--- src/rtl/l2ctl_pkg.sv ---
// rtl/l2ctl_pkg.sv - shared types and constants for the L2 fill arbiter
//
// Purpose: controller state encoding, fill-target encoding, block geometry
// helpers used by l2_fill_arbiter.
// Ports: none (package).
package l2ctl_pkg;

  typedef enum logic [2:0] {
    S_IDLE  = 3'd0,
    S_STORE = 3'd1,
    S_ISSUE = 3'd2,
    S_DRAIN = 3'd3,
    S_DONE  = 3'd4
  } state_e;

  typedef enum logic {
    TGT_I = 1'b0,
    TGT_D = 1'b1
  } tgt_e;

  // Byte-offset mask of a block of 'words' halfwords.
  function automatic int off_mask(input int words);
    return 2 * words - 1;
  endfunction

  // Counters must be able to hold 'words' itself (saturation value).
  function automatic int cnt_w(input int words);
    return $clog2(words) + 1;
  endfunction

  localparam int WORDS_DEF = 8;
  localparam int OFF_MASK  = off_mask(WORDS_DEF);
  localparam int CNT_W     = cnt_w(WORDS_DEF);

endpackage

--- src/rtl/l2_fill_arbiter.sv ---
// rtl/l2_fill_arbiter.sv - single owner of the shared L2 port: stores and I/D block fills
//
// Purpose: grants one of {store, D-miss, I-miss} at a time (in that priority),
// performs the one-cycle write-through store, or issues WORDS pipelined reads
// and streams the returned halfwords into the target cache, flagging the last.
// Ports:
//   clk, rst            clock, async active-low reset
//   imiss/_addr         I-cache miss request and byte address
//   dmiss/_addr         D-cache load miss request and byte address
//   st_req/_addr/_data  write-through store request; st_ack pulses when written
//   busy                controller not idle
//   mem_*               L2 port (en/wr/addr/wdata out, rdata/valid in)
//   fill_*              cache write port; fill_last marks the tag/valid install
module l2_fill_arbiter
  import l2ctl_pkg::*;
#(
  parameter int MEM_LAT = 4,
  parameter int WORDS   = WORDS_DEF,
  parameter int AW      = 16,
  parameter int DW      = 16
) (
  input  logic          clk,
  input  logic          rst,
  input  logic          imiss,
  input  logic [AW-1:0] imiss_addr,
  input  logic          dmiss,
  input  logic [AW-1:0] dmiss_addr,
  input  logic          st_req,
  input  logic [AW-1:0] st_addr,
  input  logic [DW-1:0] st_data,
  output logic          st_ack,
  output logic          busy,
  output logic          mem_en,
  output logic          mem_wr,
  output logic [AW-1:0] mem_addr,
  output logic [DW-1:0] mem_wdata,
  input  logic [DW-1:0] mem_rdata,
  input  logic          mem_valid,
  output logic          fill_we_i,
  output logic          fill_we_d,
  output logic [AW-1:0] fill_addr,
  output logic [DW-1:0] fill_data,
  output logic          fill_last
);

  localparam int            CW       = cnt_w(WORDS);
  localparam int            LW       = $clog2(MEM_LAT + 1);
  localparam logic [AW-1:0] BLK_MASK = AW'(off_mask(WORDS));
  localparam logic [CW-1:0] LAST_IDX = CW'(WORDS - 1);
  localparam logic [CW-1:0] FULL     = CW'(WORDS);
  localparam logic [LW-1:0] LAT_FULL = LW'(MEM_LAT);

  state_e        state_q, state_d;
  tgt_e          tgt_q, tgt_d;
  logic [AW-1:0] base_q, base_d;
  logic [CW-1:0] issue_cnt_q, issue_cnt_d;
  logic [CW-1:0] rcv_cnt_q, rcv_cnt_d;
  logic [LW-1:0] lat_cnt_q, lat_cnt_d;

  logic          st_ack_d, busy_d, mem_en_d, mem_wr_d;
  logic [AW-1:0] mem_addr_d, fill_addr_d;
  logic [DW-1:0] mem_wdata_d, fill_data_d;
  logic          fill_we_i_d, fill_we_d_d, fill_last_d;

  function automatic logic [AW-1:0] word_addr(input logic [AW-1:0] b,
                                               input logic [CW-1:0] idx);
    return b + (AW'(idx) << 1);
  endfunction

  always_comb begin
    state_d     = state_q;
    tgt_d       = tgt_q;
    base_d      = base_q;
    issue_cnt_d = issue_cnt_q;
    rcv_cnt_d   = rcv_cnt_q;
    lat_cnt_d   = lat_cnt_q;
    st_ack_d    = 1'b0;
    mem_en_d    = 1'b0;
    mem_wr_d    = 1'b0;
    mem_addr_d  = '0;
    mem_wdata_d = '0;
    fill_we_i_d = 1'b0;
    fill_we_d_d = 1'b0;
    fill_addr_d = '0;
    fill_data_d = '0;
    fill_last_d = 1'b0;

    case (state_q)
      S_IDLE: begin
        issue_cnt_d = '0;
        rcv_cnt_d   = '0;
        lat_cnt_d   = '0;
        if (st_req) begin
          // The registered mem_* outputs double as the latched store request.
          state_d     = S_STORE;
          mem_en_d    = 1'b1;
          mem_wr_d    = 1'b1;
          mem_addr_d  = st_addr;
          mem_wdata_d = st_data;
          st_ack_d    = 1'b1;
        end else if (dmiss || imiss) begin
          tgt_d       = dmiss ? TGT_D : TGT_I;
          base_d      = (dmiss ? dmiss_addr : imiss_addr) & ~BLK_MASK;
          state_d     = S_ISSUE;
          // Word 0 is issued straight from the grant so reads start next cycle.
          mem_en_d    = 1'b1;
          mem_addr_d  = base_d;
          issue_cnt_d = CW'(1);
        end
      end
      S_STORE: state_d = S_IDLE;
      S_ISSUE: begin
        mem_en_d    = 1'b1;
        mem_addr_d  = word_addr(base_q, issue_cnt_q);
        issue_cnt_d = issue_cnt_q + 1'b1;
        if (issue_cnt_q == LAST_IDX) state_d = S_DRAIN;
      end
      S_DRAIN: if (rcv_cnt_q == FULL) state_d = S_DONE;
      S_DONE:  state_d = S_IDLE;
      default: state_d = S_IDLE;
    endcase

    if (state_q == S_ISSUE || state_q == S_DRAIN) begin
      // No read can return before MEM_LAT cycles after the first issue, so
      // earlier mem_valid pulses are stale and must not consume a slot.
      if (lat_cnt_q != LAT_FULL) lat_cnt_d = lat_cnt_q + 1'b1;
      if (mem_valid && lat_cnt_q == LAT_FULL && rcv_cnt_q != FULL) begin
        fill_we_i_d = (tgt_q == TGT_I);
        fill_we_d_d = (tgt_q == TGT_D);
        fill_data_d = mem_rdata;
        fill_last_d = (rcv_cnt_q == LAST_IDX);
        // Bit 0 of the block-aligned address carries the valid-bit install.
        fill_addr_d = word_addr(base_q, rcv_cnt_q) | AW'(fill_last_d);
        rcv_cnt_d   = rcv_cnt_q + 1'b1;
      end
    end

    busy_d = (state_d != S_IDLE);
  end

  always_ff @(posedge clk or negedge rst) begin
    if (!rst) begin
      state_q     <= S_IDLE;
      tgt_q       <= TGT_I;
      base_q      <= '0;
      issue_cnt_q <= '0;
      rcv_cnt_q   <= '0;
      lat_cnt_q   <= '0;
      st_ack      <= 1'b0;
      busy        <= 1'b0;
      mem_en      <= 1'b0;
      mem_wr      <= 1'b0;
      mem_addr    <= '0;
      mem_wdata   <= '0;
      fill_we_i   <= 1'b0;
      fill_we_d   <= 1'b0;
      fill_addr   <= '0;
      fill_data   <= '0;
      fill_last   <= 1'b0;
    end else begin
      state_q     <= state_d;
      tgt_q       <= tgt_d;
      base_q      <= base_d;
      issue_cnt_q <= issue_cnt_d;
      rcv_cnt_q   <= rcv_cnt_d;
      lat_cnt_q   <= lat_cnt_d;
      st_ack      <= st_ack_d;
      busy        <= busy_d;
      mem_en      <= mem_en_d;
      mem_wr      <= mem_wr_d;
      mem_addr    <= mem_addr_d;
      mem_wdata   <= mem_wdata_d;
      fill_we_i   <= fill_we_i_d;
      fill_we_d   <= fill_we_d_d;
      fill_addr   <= fill_addr_d;
      fill_data   <= fill_data_d;
      fill_last   <= fill_last_d;
    end
  end

endmodule

--- config.mk ---
export PLATFORM = asap7
export DESIGN_NAME = l2_fill_arbiter
export DESIGN_NICKNAME = d
export VERILOG_FILES = /design/src/rtl/l2ctl_pkg.sv /design/src/rtl/l2_fill_arbiter.sv
export SDC_FILE = /design/constraint.sdc
export NUM_CORES = 1
export LEC_CHECK = 0
export ABC_CLOCK_PERIOD_IN_PS = 250
export CORE_MARGIN = 1
export CORE_UTILIZATION = 62
export CORNER = BC
export DETAILED_ROUTE_END_ITERATION = 8
export DONT_BUFFER_PORTS = 1
export PLACE_DENSITY = 0.85
export SYNTH_ARGS = -nofsm -noshare
export SYNTH_HDL_FRONTEND = slang
export SYNTH_SLANG_ARGS = --single-unit
--- constraint.sdc ---
# times in ps, capacitances in fF
create_clock -name clk -period 250 [get_ports clk]
set_clock_uncertainty 15 [all_clocks]
set_input_delay 25 -clock clk [delete_from_list [all_inputs] [get_ports clk]]
set_output_delay 25 -clock clk [all_outputs]
set_load 5 [all_outputs]
# Word-level counts from Yosys, hierarchy flattened
# Index checks and enable logic that the tools add are counted.
# totals
ff_bits,97
in_bits,86
output_inout_bits,71
elab_cells,76
# classes
n_addsub,5
n_eq_ne,8
mux,36
n_bitwise,3
n_reduce_logical,8
# op_table
cell,n
$mux W16,9
$add A16 B5 Y16,2
$pmux W16 S2,1
$mux W3,7
$or A16 B1 Y16,1
$mux W1,13
$mux W4,3
$pmux W3 S3,1
$add A4 B1 Y4 const B,2
$eq A4 B3 Y1 const B,2
$pmux W4 S2,1
$eq A3 B2 Y1 const B,2
$eq A4 B4 Y1 const B,1
$ne A4 B4 Y1 const B,1
$add A3 B1 Y3 const B,1
$eq A3 B3 Y1 const B,1
$logic_not A3 Y1,1
$ne A3 B3 Y1 const B,1
$reduce_and A3 Y1,1
$reduce_bool A3 Y1,1
$logic_and A1 B1 Y1,2
$logic_or A1 B1 Y1,2
$not A1 Y1,2
$pmux W1 S2,1
$reduce_bool A2 Y1,1

# Longest topological paths before layout
# Gate-level depths: netlist of run 1.
# logic_depth
word_depth,5
mapped_depth,7
depth_no_buf,4

# Worst setup path before layout of run 1
# OpenSTA, ideal clock, no wires.
# synth_path
path_type,register to register
start,register base_q[9]
end,register fill_addr[15]
setup_ps,14.6
arrival_time_ps,177.5
required_time_ps,220.4
slack_ps,42.9
stages_incl_launch_ff,6
n_path_buf,1
path_cell_list,DFFASRHQNx1 -> OR4x1 -> BUFx2 -> OR4x1 -> XOR2x2 -> AND2x2
# synth_via
elab_chain_len,4
# synth_rtl
element,line_no,text
from (decl),l2_fill_arbiter.sv:55,"logic [AW-1:0] base_q, base_d;"
from (signal assigned),l2_fill_arbiter.sv:163,base_q <= base_d;
$add A16 B5 Y16,l2_fill_arbiter.sv:67,return b + (AW'(idx) << 1);
$or A16 B1 Y16,l2_fill_arbiter.sv:133,"fill_addr_d = word_addr(base_q, rcv_cnt_q) | AW'(fill_last_d);"
$mux W16,l2_fill_arbiter.sv:127,if (mem_valid && lat_cnt_q == LAT_FULL && rcv_cnt_q != FULL) begin
$mux W16,l2_fill_arbiter.sv:123,if (state_q == S_ISSUE || state_q == S_DRAIN) begin
via fill_addr_d[15],l2_fill_arbiter.sv:61,"logic [AW-1:0] mem_addr_d, fill_addr_d;"
to (signal assigned),l2_fill_arbiter.sv:175,fill_addr <= fill_addr_d;
to (decl),l2_fill_arbiter.sv:41,"output logic [AW-1:0] fill_addr,"
# The timed path passes the listed nets, and every way through them passes these cells.
# A chain may end at the register's enable or synchronous reset.

# Worst setup path in the final report of run 1
# layout_path
start,register state_q[2]
end,register mem_addr[12]
# layout_via
elab_chain_len,2
# layout_rtl
element,line_no,text
from (decl),l2_fill_arbiter.sv:53,"state_e state_q, state_d;"
from (signal assigned),l2_fill_arbiter.sv:161,state_q <= state_d;
$eq A3 B2 Y1 or $logic_not A3 Y1 (tied branches),l2_fill_arbiter.sv:88,case (state_q)
$pmux W16 S2 *,l2_fill_arbiter.sv:88,
via mem_addr_d[12],l2_fill_arbiter.sv:61,
to (signal assigned),l2_fill_arbiter.sv:171,mem_addr <= mem_addr_d;
to (decl),l2_fill_arbiter.sv:35,"output logic [AW-1:0] mem_addr,"
# Mark *: on every way through the listed nets, which the timed path passes. The rest lies on a longest branch.

==> results of run 1 <==
registers in the layout (all words and copies together), names as in the netlist, 3 cells and up:
signal       count
state_q          3
rcv_cnt_q        4
base_q          12
issue_cnt_q      4
fill_addr       16
lat_cnt_q        3
mem_addr        16
fill_data       16
mem_wdata       16
per-stage QoR:
stage	setup TNS [ps]	setup slack, ps
after floorplan	0	42.87
after global placement	0	34.65
after detailed placement	0	32.98
after CTS	0	8.603
after global routing	-3.761	-2.808
final	0	0.2382
synthesized netlist by cell type:
library cell	instances
AND2x2	43
AND3x1	33
AND4x1	4
AND5x1	3
AO21x1	29
AO221x1	3
AO222x2	5
AO32x1	8
AOI211x1	1
AOI21x1	2
BUFx2	22
BUFx3	4
BUFx4f	2
BUFx6f	3
DFFASRHQNx1	96
INVx1	87
NAND2x1	24
NOR2x1	6
OA211x2	2
OA21x2	14
OA33x2	1
OAI21x1	7
OAI22x1	1
OR2x2	2
OR3x1	14
OR3x2	1
OR3x4	2
OR4x1	11
OR4x2	1
OR5x1	1
TIEHIx1	1
XOR2x2	11
how the worst max path moves through the flow:
stage	start	end	slack, ps	cells past startpoint
4_1_cts	state_q[2]	mem_addr[12]	9	6
2_1_floorplan	base_q[9]	fill_addr[15]	43	5
3_3_place_gp	base_q[4]	mem_addr[13]	35	4
6_report	state_q[2]	mem_addr[12]	0.2	6
3_5_place_dp	base_q[4]	mem_addr[13]	33	4
5_1_grt	state_q[2]	mem_addr[14]	-3	6
kinds of logic after synthesis:
| kind of cell | count (synthesis) |
|---|---|
| simple gates | 145 |
| buf+inv | 118 |
| flops | 96 |
| compound gates | 73 |
| xor+xnor | 11 |
| other cells | 1 |
layer usage:
metal | vias to the layer above | routed length, um | share of wire
M2 | 2971 | 484 | 0.27
M4 | 90 | 281 | 0.16
M3 | 644 | 948 | 0.53
M6 | 0 | 0 | 0
M1 | 2013 | - | -
M5 | 0 | 75 | 0.042
M7 | - | 0 | 0
what timing repair did:
item / in CTS / in global routing
hold endpoints to repair: 166 / 60
hold buffers: 123 / 131
setup endpoints to repair: 0 / 0
power groups by stage:
| stage | Combinational (W) | Sequential, W | Clock, W |
|---|---|---|---|
| final | 0.00108 | 0.000777 | 0.000334 |
| after global routing | 0.00111 | 0.000782 | 0.000347 |
| after CTS | 0.000976 | 0.000771 | 0.000324 |
| after detailed placement | 0.000826 | 0.000786 | 0 |
| after global placement | 0.000816 | 0.000780 | 0 |
| after floorplan | 0.000796 | 0.000764 | 0 |
critical path, delay by kind of cell (launching register included):
family | cells | cell delay (ps)
simple gates | 2 | 83
flops | 1 | 64
compound gates | 2 | 43
buf+inv | 2 | 28
layout by cell type, fill, tap and decap left out, types with 4 or more instances in the layout:
cell type | synthesis | final
BUFx2 | 22 | 262
DFFASRHQNx1 | 96 | 96
TIEHIx1 | 1 | 96
INVx1 | 87 | 87
AND2x2 | 43 | 43
AND3x1 | 33 | 33
AO21x1 | 29 | 29
NAND2x1 | 24 | 24
OR3x1 | 14 | 14
OA21x2 | 14 | 14
BUFx3 | 4 | 12
OR4x1 | 11 | 11
XOR2x2 | 11 | 11
AO32x1 | 8 | 8
OAI21x1 | 7 | 7
NOR2x1 | 6 | 6
AO222x2 | 5 | 5
AND4x1 | 4 | 4
area by class of cell:
type	count	area, um2	share of cell area
multi-input cells	229	22.88	0.2518
flip-flops and latches	96	36.39	0.4006
repair buffers	266	19.77	0.2177
tie cells	96	4.199	0.04623
clock inverters	3	0.2624	0.002889
clock buffers	13	1.371	0.01509
well taps	74	2.158	0.02376
inverters	87	3.805	0.04189
==> results_dict.tcl, run 1 <==
set metrics [dict create \
    peakVddDrop_mv 9.358 \
    rows 37 \
    nFillCells 304 \
    drc 0 \
    hold_class "primary input to flip-flop" \
    dp_cells 594 \
    p_int_w 0.001308 \
    cts_max_level 3 \
    first_global_vias 4544 \
    switching_share 0.4038 \
    synth_cells 444 \
    synthAdderAreaFrac 0 \
    gr-usage-m4 0.04307 \
    finalCritPeriodShare 0.9990 \
    drive_gt1_frac 0.4608 \
    first_pass_iters 4 \
    cp_slowest_cell "DFFASRHQNx1" \
    synth_comb_area_leader "simple AND/OR/NAND/NOR gates" \
    min_to "mem_wdata[3]" \
    clk_path_buf_depth 2 \
    cts_tree "done" \
    grt_busiest_layer "M2" \
    rrSetupSlack_ps 0.2 \
    r2r_cells 6 \
    leakage_nw 43.56 \
    power_density_mw_per_mm2 24160 \
    synth_compound_area_frac 0.1211 \
    yosys-top-cells-area "DFFASRHQNx1 55%, INVx1 5.8%, AND2x2 5.7%" \
    drtIter0Drc 152 \
    slowest_delay_ps 64 \
    initial_utilization 0.6414 \
    root_buffer "BUFx2" \
    synth_area_per_cell_um2 0.1481 \
    vias 5718 \
    wl_mm 1.788 \
    cts_buffers 9 \
    synth-simple-area-share 0.2000 \
    crit_path_start_kind "flip-flop" \
    crit_top_cell "BUFx2" \
    die_w_um 12.30 \
    die_area_um2 151.2 \
    use_m3 0.2222 \
    grt_max_degree 97 \
    port_buffers 0 \
    synth_xor_area_frac 0.02684 \
    layout.cells.non_filler 864 \
    p_switching_w 0.0008860 \
    r2r-start "state_q[2]" \
    gp_congestion 0.5684 \
    ys_types 32 \
    grt_util_all_layers 0.1088 \
    antenna_left 0 \
    ioPinCount 157 \
    die_h_um 12.30 \
    hold_violations 0 \
    setup_viol 0 \
    r2r_end "mem_addr[12]" \
    clock-sinks 96 \
    synthesis.area_um2 65.74 \
    final_area_um2 90.83 \
    seq_power_share 0.354 \
    core_um2 102.5 \
    grt_remaining_overflow 0 \
    min_period_ps 249.8 \
    required_ps 272 \
    cap_violations 0 \
    ys_seq_elements 96 \
    finalPower_w 0.002194 \
    whs_path_depth 5 \
    worstHoldStart "st_data[3]" \
    path_max_fanout 15 \
    pwr-share-comb 0.494 \
    diodes 0 \
    routedWlPerCell_um 2.069 \
    endpoint_kind "flip-flop" \
    timing.fmax_mhz 4004 \
    hpwlAfterDp_um 877.4 \
    crit_type "flip-flop to flip-flop" \
    synth_area_leader_cell "DFFASRHQNx1" \
    yosysWarnings 1 \
    path_clk_slew_ps 35 \
    placed_area_um2 70.48 \
    post-route-util 0.8862 \
    cts_setup_buffers 0 \
    grt_pass1_wl_mm 2.122 \
    holdWs_ps 2.731 \
    status "finished, final reports clean" \
    drv_slew 0 \
    ys_seq_area_frac 0.5536 \
    use_m2 0.2336 \
    p_clk_frac 0.152 \
    crit_chain "AND2x2 -> AND4x1 -> AO32x1 -> BUFx2 -> AO21x1 -> BUFx2" \
    fin_nets 871 \
    synth_top_area_share 0.5536 \
    area_growth_pct 38.17 \
    vias_per_cell 6.618 \
    worstMarginPinSlew_ps 204.3 \
    clock_latency_ps 51 \
    crit_arrival_ps 272 \
    max-slew-margin-rel 0.3616 \
]
Note: power is estimated with default switching activity, not from simulation.
==> run 2: changes to the inputs <==
Settings changed: ABC_AREA set to 1.
==> run 2 against run 1 <==
Net effect:
- the run now ends with hold timing unresolved
- combinational power down 13%
- first-iteration DRC count down 1.3%
- largest power group unchanged
- sequential share of layout area down 1.7 points
- sequential power down 8.9%
- clock power up 5%
- critical endpoint is now fill_data[0]
- critical path type unchanged
- register-to-register slack better by 7 ps
==> results_dict.tcl, run 2 <==
set metrics [dict create \
    first_global_vias 4600 \
    power_density_mw_per_mm2 21070 \
    die_h_um 12.50 \
    initial_utilization 0.6391 \
    cts_buffers 9 \
    ys.flop_type "DFFASRHQNx1" \
    endpoint_kind "flip-flop" \
    slowest_delay_ps 56 \
    drc 0 \
    required_ps 275 \
    drtIter0Drc 150 \
    dp_slack_ps 21.24 \
    cts_tree "done" \
    ys_seq_elements 96 \
    first_pass_iters 4 \
    nFillCells 337 \
    hold_class "primary input to asynchronous set/reset pin" \
    path_max_fanout 13 \
    cp_slowest_cell "DFFASRHQNx1" \
    synth_area_per_cell_um2 0.1448 \
    setup_tns_ps 0 \
    cp.depth 8 \
    startpoint "rcv_cnt_q[2]" \
    min_period_ps 243.2 \
    root_buffer "BUFx2" \
    wl_mm 1.858 \
    crit_arrival_ps 269 \
    yosys-top-cells-area "DFFASRHQNx1 53%, INVx1 6.6%, AND2x2 6.1%" \
    fin_ws_ps 6.833 \
    hold_violations 1 \
    placed_area_um2 73.63 \
    wl_m4_um 245 \
    cts_setup_buffers 0 \
    final_area_um2 94.96 \
    r2r_cells 8 \
    mostFrequentLayoutCells "273 x BUFx2, 103 x INVx1, 96 x DFFASRHQNx1, 96 x TIEHIx1, 48 x AND2x2" \
    fin_nets 919 \
    violations "hold timing" \
    r2r-start "rcv_cnt_q[2]" \
    vias_per_cell 6.252 \
    timing.fmax_mhz 4112 \
    yosysWarnings 1 \
    wl_m3_mm 1.007 \
    leakage_nw 44.74 \
    crit_chain "INVx1 -> NOR2x1 -> AND2x4 -> NOR3x2 -> BUFx3 -> AND2x2 -> BUFx2 -> BUFx2" \
    synth_top_area_share 0.5325 \
    critPathTopFamily "simple AND/OR/NAND/NOR gates" \
    finalCritPeriodShare 0.9727 \
    synth.most_common_cell "INVx1" \
    cts_max_level 3 \
    path_clk_slew_ps 35 \
    clk_path_buf_depth 2 \
    cap_violations 0 \
    drive_gt1_frac 0.4332 \
    synth_cells 472 \
    crit_type "flip-flop to flip-flop" \
    final_common_cell "BUFx2" \
    grt_util_all_layers 0.1082 \
    clock_latency_ps 53 \
    wl_m2_um 524 \
    die_w_um 12.50 \
    peakVddDrop_mv 9.756 \
    hpwlAfterDp_um 908.8 \
    ioPinCount 157 \
    die_area_um2 156.2 \
    grt_setup_unrepaired "no" \
    core_um2 106.9 \
    vias 5714 \
    rows 38 \
    drv_slew 0 \
    crit_buf_inv 4 \
    grt_pass1_wl_mm 2.134 \
    port_buffers 0 \
    max-slew-margin-rel 0.2658 \
    synth-async-reset-ratio 1.000 \
    status "finished with violations" \
    area_growth_pct 38.96 \
    crit_path_start_kind "flip-flop" \
    worstMarginPinSlew_ps 234.9 \
    grt_max_degree 97 \
    routedWlPerCell_um 2.033 \
    diodes 0 \
    ys_seq_area_frac 0.5325 \
    antenna_left 0 \
    ys_types 30 \
    synthesis.area_um2 68.34 \
    synthTopCellsByCount "103 x INVx1, 96 x DFFASRHQNx1, 48 x AND2x2, 37 x NAND2x1, 34 x NOR2x1" \
    crit_top_cell "BUFx2" \
    clock-sinks 96 \
    holdWs_ps -0.02737 \
    synth_area_leader_cell "DFFASRHQNx1" \
    grt_remaining_overflow 0 \
    setup_viol 0 \
    gp_congestion 0.5406 \
]
[run 2: changes by cell type after synthesis, sizes merged, moves of 5 or more]
cell	change
AO222	-5
OR4	-10
AND3	-8
NOR2	+35
INV	+20
AOI21	+15
OR3	-16
BUF	-15
AND2	+6
OAI21	+14
OA21	-13
AOI22	+5
NAND2	+18
[run 2: cell families (layout without fill, tap and decap cells)]
group           after synthesis  after routing  synth area share
simple gates                166            166            0.2323
xor+xnor                      7              7           0.01643
compound gates               79             79            0.1261
other cells                   1             96         0.0006401
flops                        96             96            0.5325
buf+inv                     123            394           0.09196
[run 2: power by group]
part | total (W) | switching [W] | internal, W
Clock | 0.000352 | 0.000208 | 0.000144
Combinational | 0.000940 | 0.000568 | 0.000372
Sequential | 0.000708 | 0.000102 | 0.000606
Total | 0.00200 | 0.000877 | 0.00112
[run 2: cell type report]
cell class	instances	area [um2]	share of cell area
Multi-Input combinational cell	252	25.62	0.2698
Tap cell	76	2.216	0.02334
Inverter	107	4.768	0.05021
Tie cell	96	4.199	0.04422
Sequential cell	96	36.39	0.3832
Clock buffer	12	1.356	0.01428
Timing Repair Buffer	271	20.03	0.2110
Clock inverter	4	0.3791	0.003992
[run 2: worst paths after layout]
| path | to | slack, ps |
|---|---|---|
| min in group clk | mem_wdata[2] | 1 |
| max | fill_data[0] | 7 |
| min reg2reg | fill_addr[13] | 30 |
| max in group asynchronous | lat_cnt_q[1] | 136 |
| min | issue_cnt_q[1] | -0.03 |
| max reg2reg | fill_data[0] | 7 |
[run 2: repair_timing]
item	4_1_cts	5_1_grt
endpoints found under the hold margin	172	67
hold buffers	132	134
setup endpoints to repair	0	1
[run 2: metrics by stage]
step / instances / total power, W / hold slack (ps) / utilization
after global placement: 632 / 0.001446 / 1.020 / 0.6886
after floorplan: 567 / 0.001408 / -6.904 / -
final: 914 / 0.002000 / -0.02737 / 0.8881
after detailed placement: 632 / 0.001457 / 0.9492 / 0.6886
after global routing: 914 / 0.002055 / -2.538 / 0.8881
after CTS: 780 / 0.001907 / -33.85 / 0.7967
[run 2: worst register-to-register path: cells and delay by family (launching register included)]
family        cells  stage delay (ps)
simple gates      4               85
flops             1               56
buf+inv           4               76
[run 2: layer usage]
layer  track usage  part of all wire  up-vias
M1               -                 -     2053
M2          0.2338              0.28     3004
M3          0.2173              0.54      572
M4         0.03717              0.13       85
M5         0.04656             0.043        0
M6               0                 0        0
M7               0                 0        -
==> run 3: changes to the inputs <==
==> constraint.sdc (replaced) <==
# times in ps, capacitances in fF
create_clock -name clk -period 250 [get_ports clk]
set_clock_uncertainty 15 [all_clocks]
set_input_delay 0 -clock clk [delete_from_list [all_inputs] [get_ports clk]]
set_output_delay 0 -clock clk [all_outputs]
set_load 5 [all_outputs]
==> run 3 against run 2 <==
Net effect:
- the flow still finishes with violations (hold timing)
- register-to-register slack worse by 2 ps
- sequential share of layout area shrank 0.51 points
- maximum frequency shrank 0.71%
- core utilization is 1.2 points higher
- total power rose by 1.6%
- sequential power hardly changed
- cell count increased by 2.3%
- final area rose by 1.4%
- largest power group unchanged
- highest routed layer unchanged
==> results_dict.tcl, run 3 (synthesis results as in run 2) <==
set metrics [dict create \
    layout.cells.non_filler 935 \
    cts_buffers 9 \
    ioPinCount 157 \
    port_buffers 0 \
    holdWs_ps -35.80 \
    final_common_cell "BUFx2" \
    clock_latency_ps 53 \
    wl_mm 1.920 \
    cts_tree "done" \
    crit_type "flip-flop to flip-flop" \
    crit_path_start_kind "flip-flop" \
    hold_violations 50 \
    drtIter0Drc 156 \
    clk_path_buf_depth 2 \
    nFillCells 304 \
    max-slew-margin-rel 0.5018 \
    die_w_um 12.50 \
    antenna_left 0 \
    routedWlPerCell_um 2.053 \
    cts_hold_buf 130 \
    grt_pass1_wl_mm 2.152 \
    peakVddDrop_mv 9.289 \
    wl_m3_mm 1.006 \
    wl_m2_um 535 \
    die_area_um2 156.2 \
    leakage_nw 45.17 \
    first_pass_iters 6 \
    regArea_um2 36.39 \
    root_buffer "BUFx2" \
    required_ps 288 \
    worstHoldStart "mem_rdata[5]" \
    clock-sinks 96 \
    rows 38 \
    multi_input_area_um2 25.62 \
    hpwlAfterDp_um 904.1 \
    setup_viol 0 \
    fin_nets 940 \
    first_global_vias 4791 \
    die_h_um 12.50 \
    grt_max_degree 97 \
    crit_arrival_ps 283 \
    wl_m4_um 299 \
    area_growth_pct 40.84 \
    fin_ws_ps 5.099 \
    gp_congestion 0.5407 \
    timing.fmax_mhz 4083 \
    r2r-start "state_q[0]" \
    cap_violations 0 \
    drive_gt1_frac 0.4470 \
    grt_remaining_overflow 0 \
    violations "hold timing" \
    hold_class "primary input to flip-flop" \
    initial_utilization 0.6391 \
    dp_cells 631 \
    power_density_mw_per_mm2 21130 \
    min_period_ps 244.9 \
    path_max_fanout 19 \
    path_clk_slew_ps 36 \
    cts_setup_buffers 0 \
    vias 5886 \
    endpoint_kind "flip-flop" \
    startpoint "state_q[0]" \
    vias_per_cell 6.295 \
    status "finished with violations" \
    dp_slack_ps 19.38 \
    setup_tns_ps 0 \
    drv_slew 0 \
    grt_util_all_layers 0.1082 \
    core_um2 106.9 \
    mostFrequentLayoutCells "295 x BUFx2, 103 x INVx1, 96 x DFFASRHQNx1, 96 x TIEHIx1, 48 x AND2x2" \
    diodes 0 \
    finalCritPeriodShare 0.9796 \
    finalPower_w 0.002033 \
    worstMarginPinSlew_ps 159.4 \
    cts_max_level 3 \
    drc 0 \
]
run 3: changes by cell type in the layout (fill, tap and decap cells not counted):
cell    before  now
BUFx2      273  295
BUFx3        5    4
INVx4        1    2
INVx3        1    2
INVx5        3    2
BUFx8        2    3
BUFx12       3    1
run 3: worst max-delay path, stage by stage (launching register included):
cell and delay, ps:
DFFASRHQNx1 58, NAND2x2 24, NOR2x2 26, NAND2x2 45, NOR2x1 15, BUFx2 20, AO21x1 17, BUFx2 14
run 3: stage by stage:
step             util  instance area (um2)
3_5_place_dp   0.6878                73.54
4_1_cts        0.7923                84.72
3_3_place_gp   0.6878                73.54
2_1_floorplan       -                72.49
6_report       0.9001                96.24
5_1_grt        0.9001                96.24
run 3: final timing paths:
check	end	slack, ps	depth (start not counted)
worst max-delay path	base_q[7]	5	7
worst min-delay path	fill_data[5]	-36	4
worst max register to register	base_q[7]	5	7
worst min register to register	fill_we_i	25	1
max in group asynchronous	mem_wdata[0]	170	6
min in group asynchronous	issue_cnt_q[3]	-10	6
run 3: report_power, final:
group          switching (W)  leakage [nW]  internal (W)  total [W]
Clock               0.000209          1.10      0.000109   0.000318
Sequential          0.000104          10.1      0.000606   0.000710
Combinational       0.000591          34.0      0.000414    0.00101
Total               0.000904          45.2       0.00113    0.00203
run 3: cell type report:
| type | instances | share of cell area |
|---|---|---|
| well taps | 76 | 0.02303 |
| tie cells | 96 | 0.04363 |
| clock inverters | 5 | 0.004545 |
| multi-input cells | 252 | 0.2662 |
| inverters | 107 | 0.04954 |
| flip-flops and latches | 96 | 0.3781 |
| clock buffers | 11 | 0.01106 |
| repair buffers | 292 | 0.2239 |
run 3: layer usage:
metal | global-route usage | vias up | share of wire
M1 | - | 2095 | -
M2 | 0.2206 | 3038 | 0.28
M3 | 0.2277 | 665 | 0.52
M4 | 0.03901 | 88 | 0.16
M5 | 0.04494 | 0 | 0.042
M6 | 0 | 0 | 0
M7 | 0 | - | 0
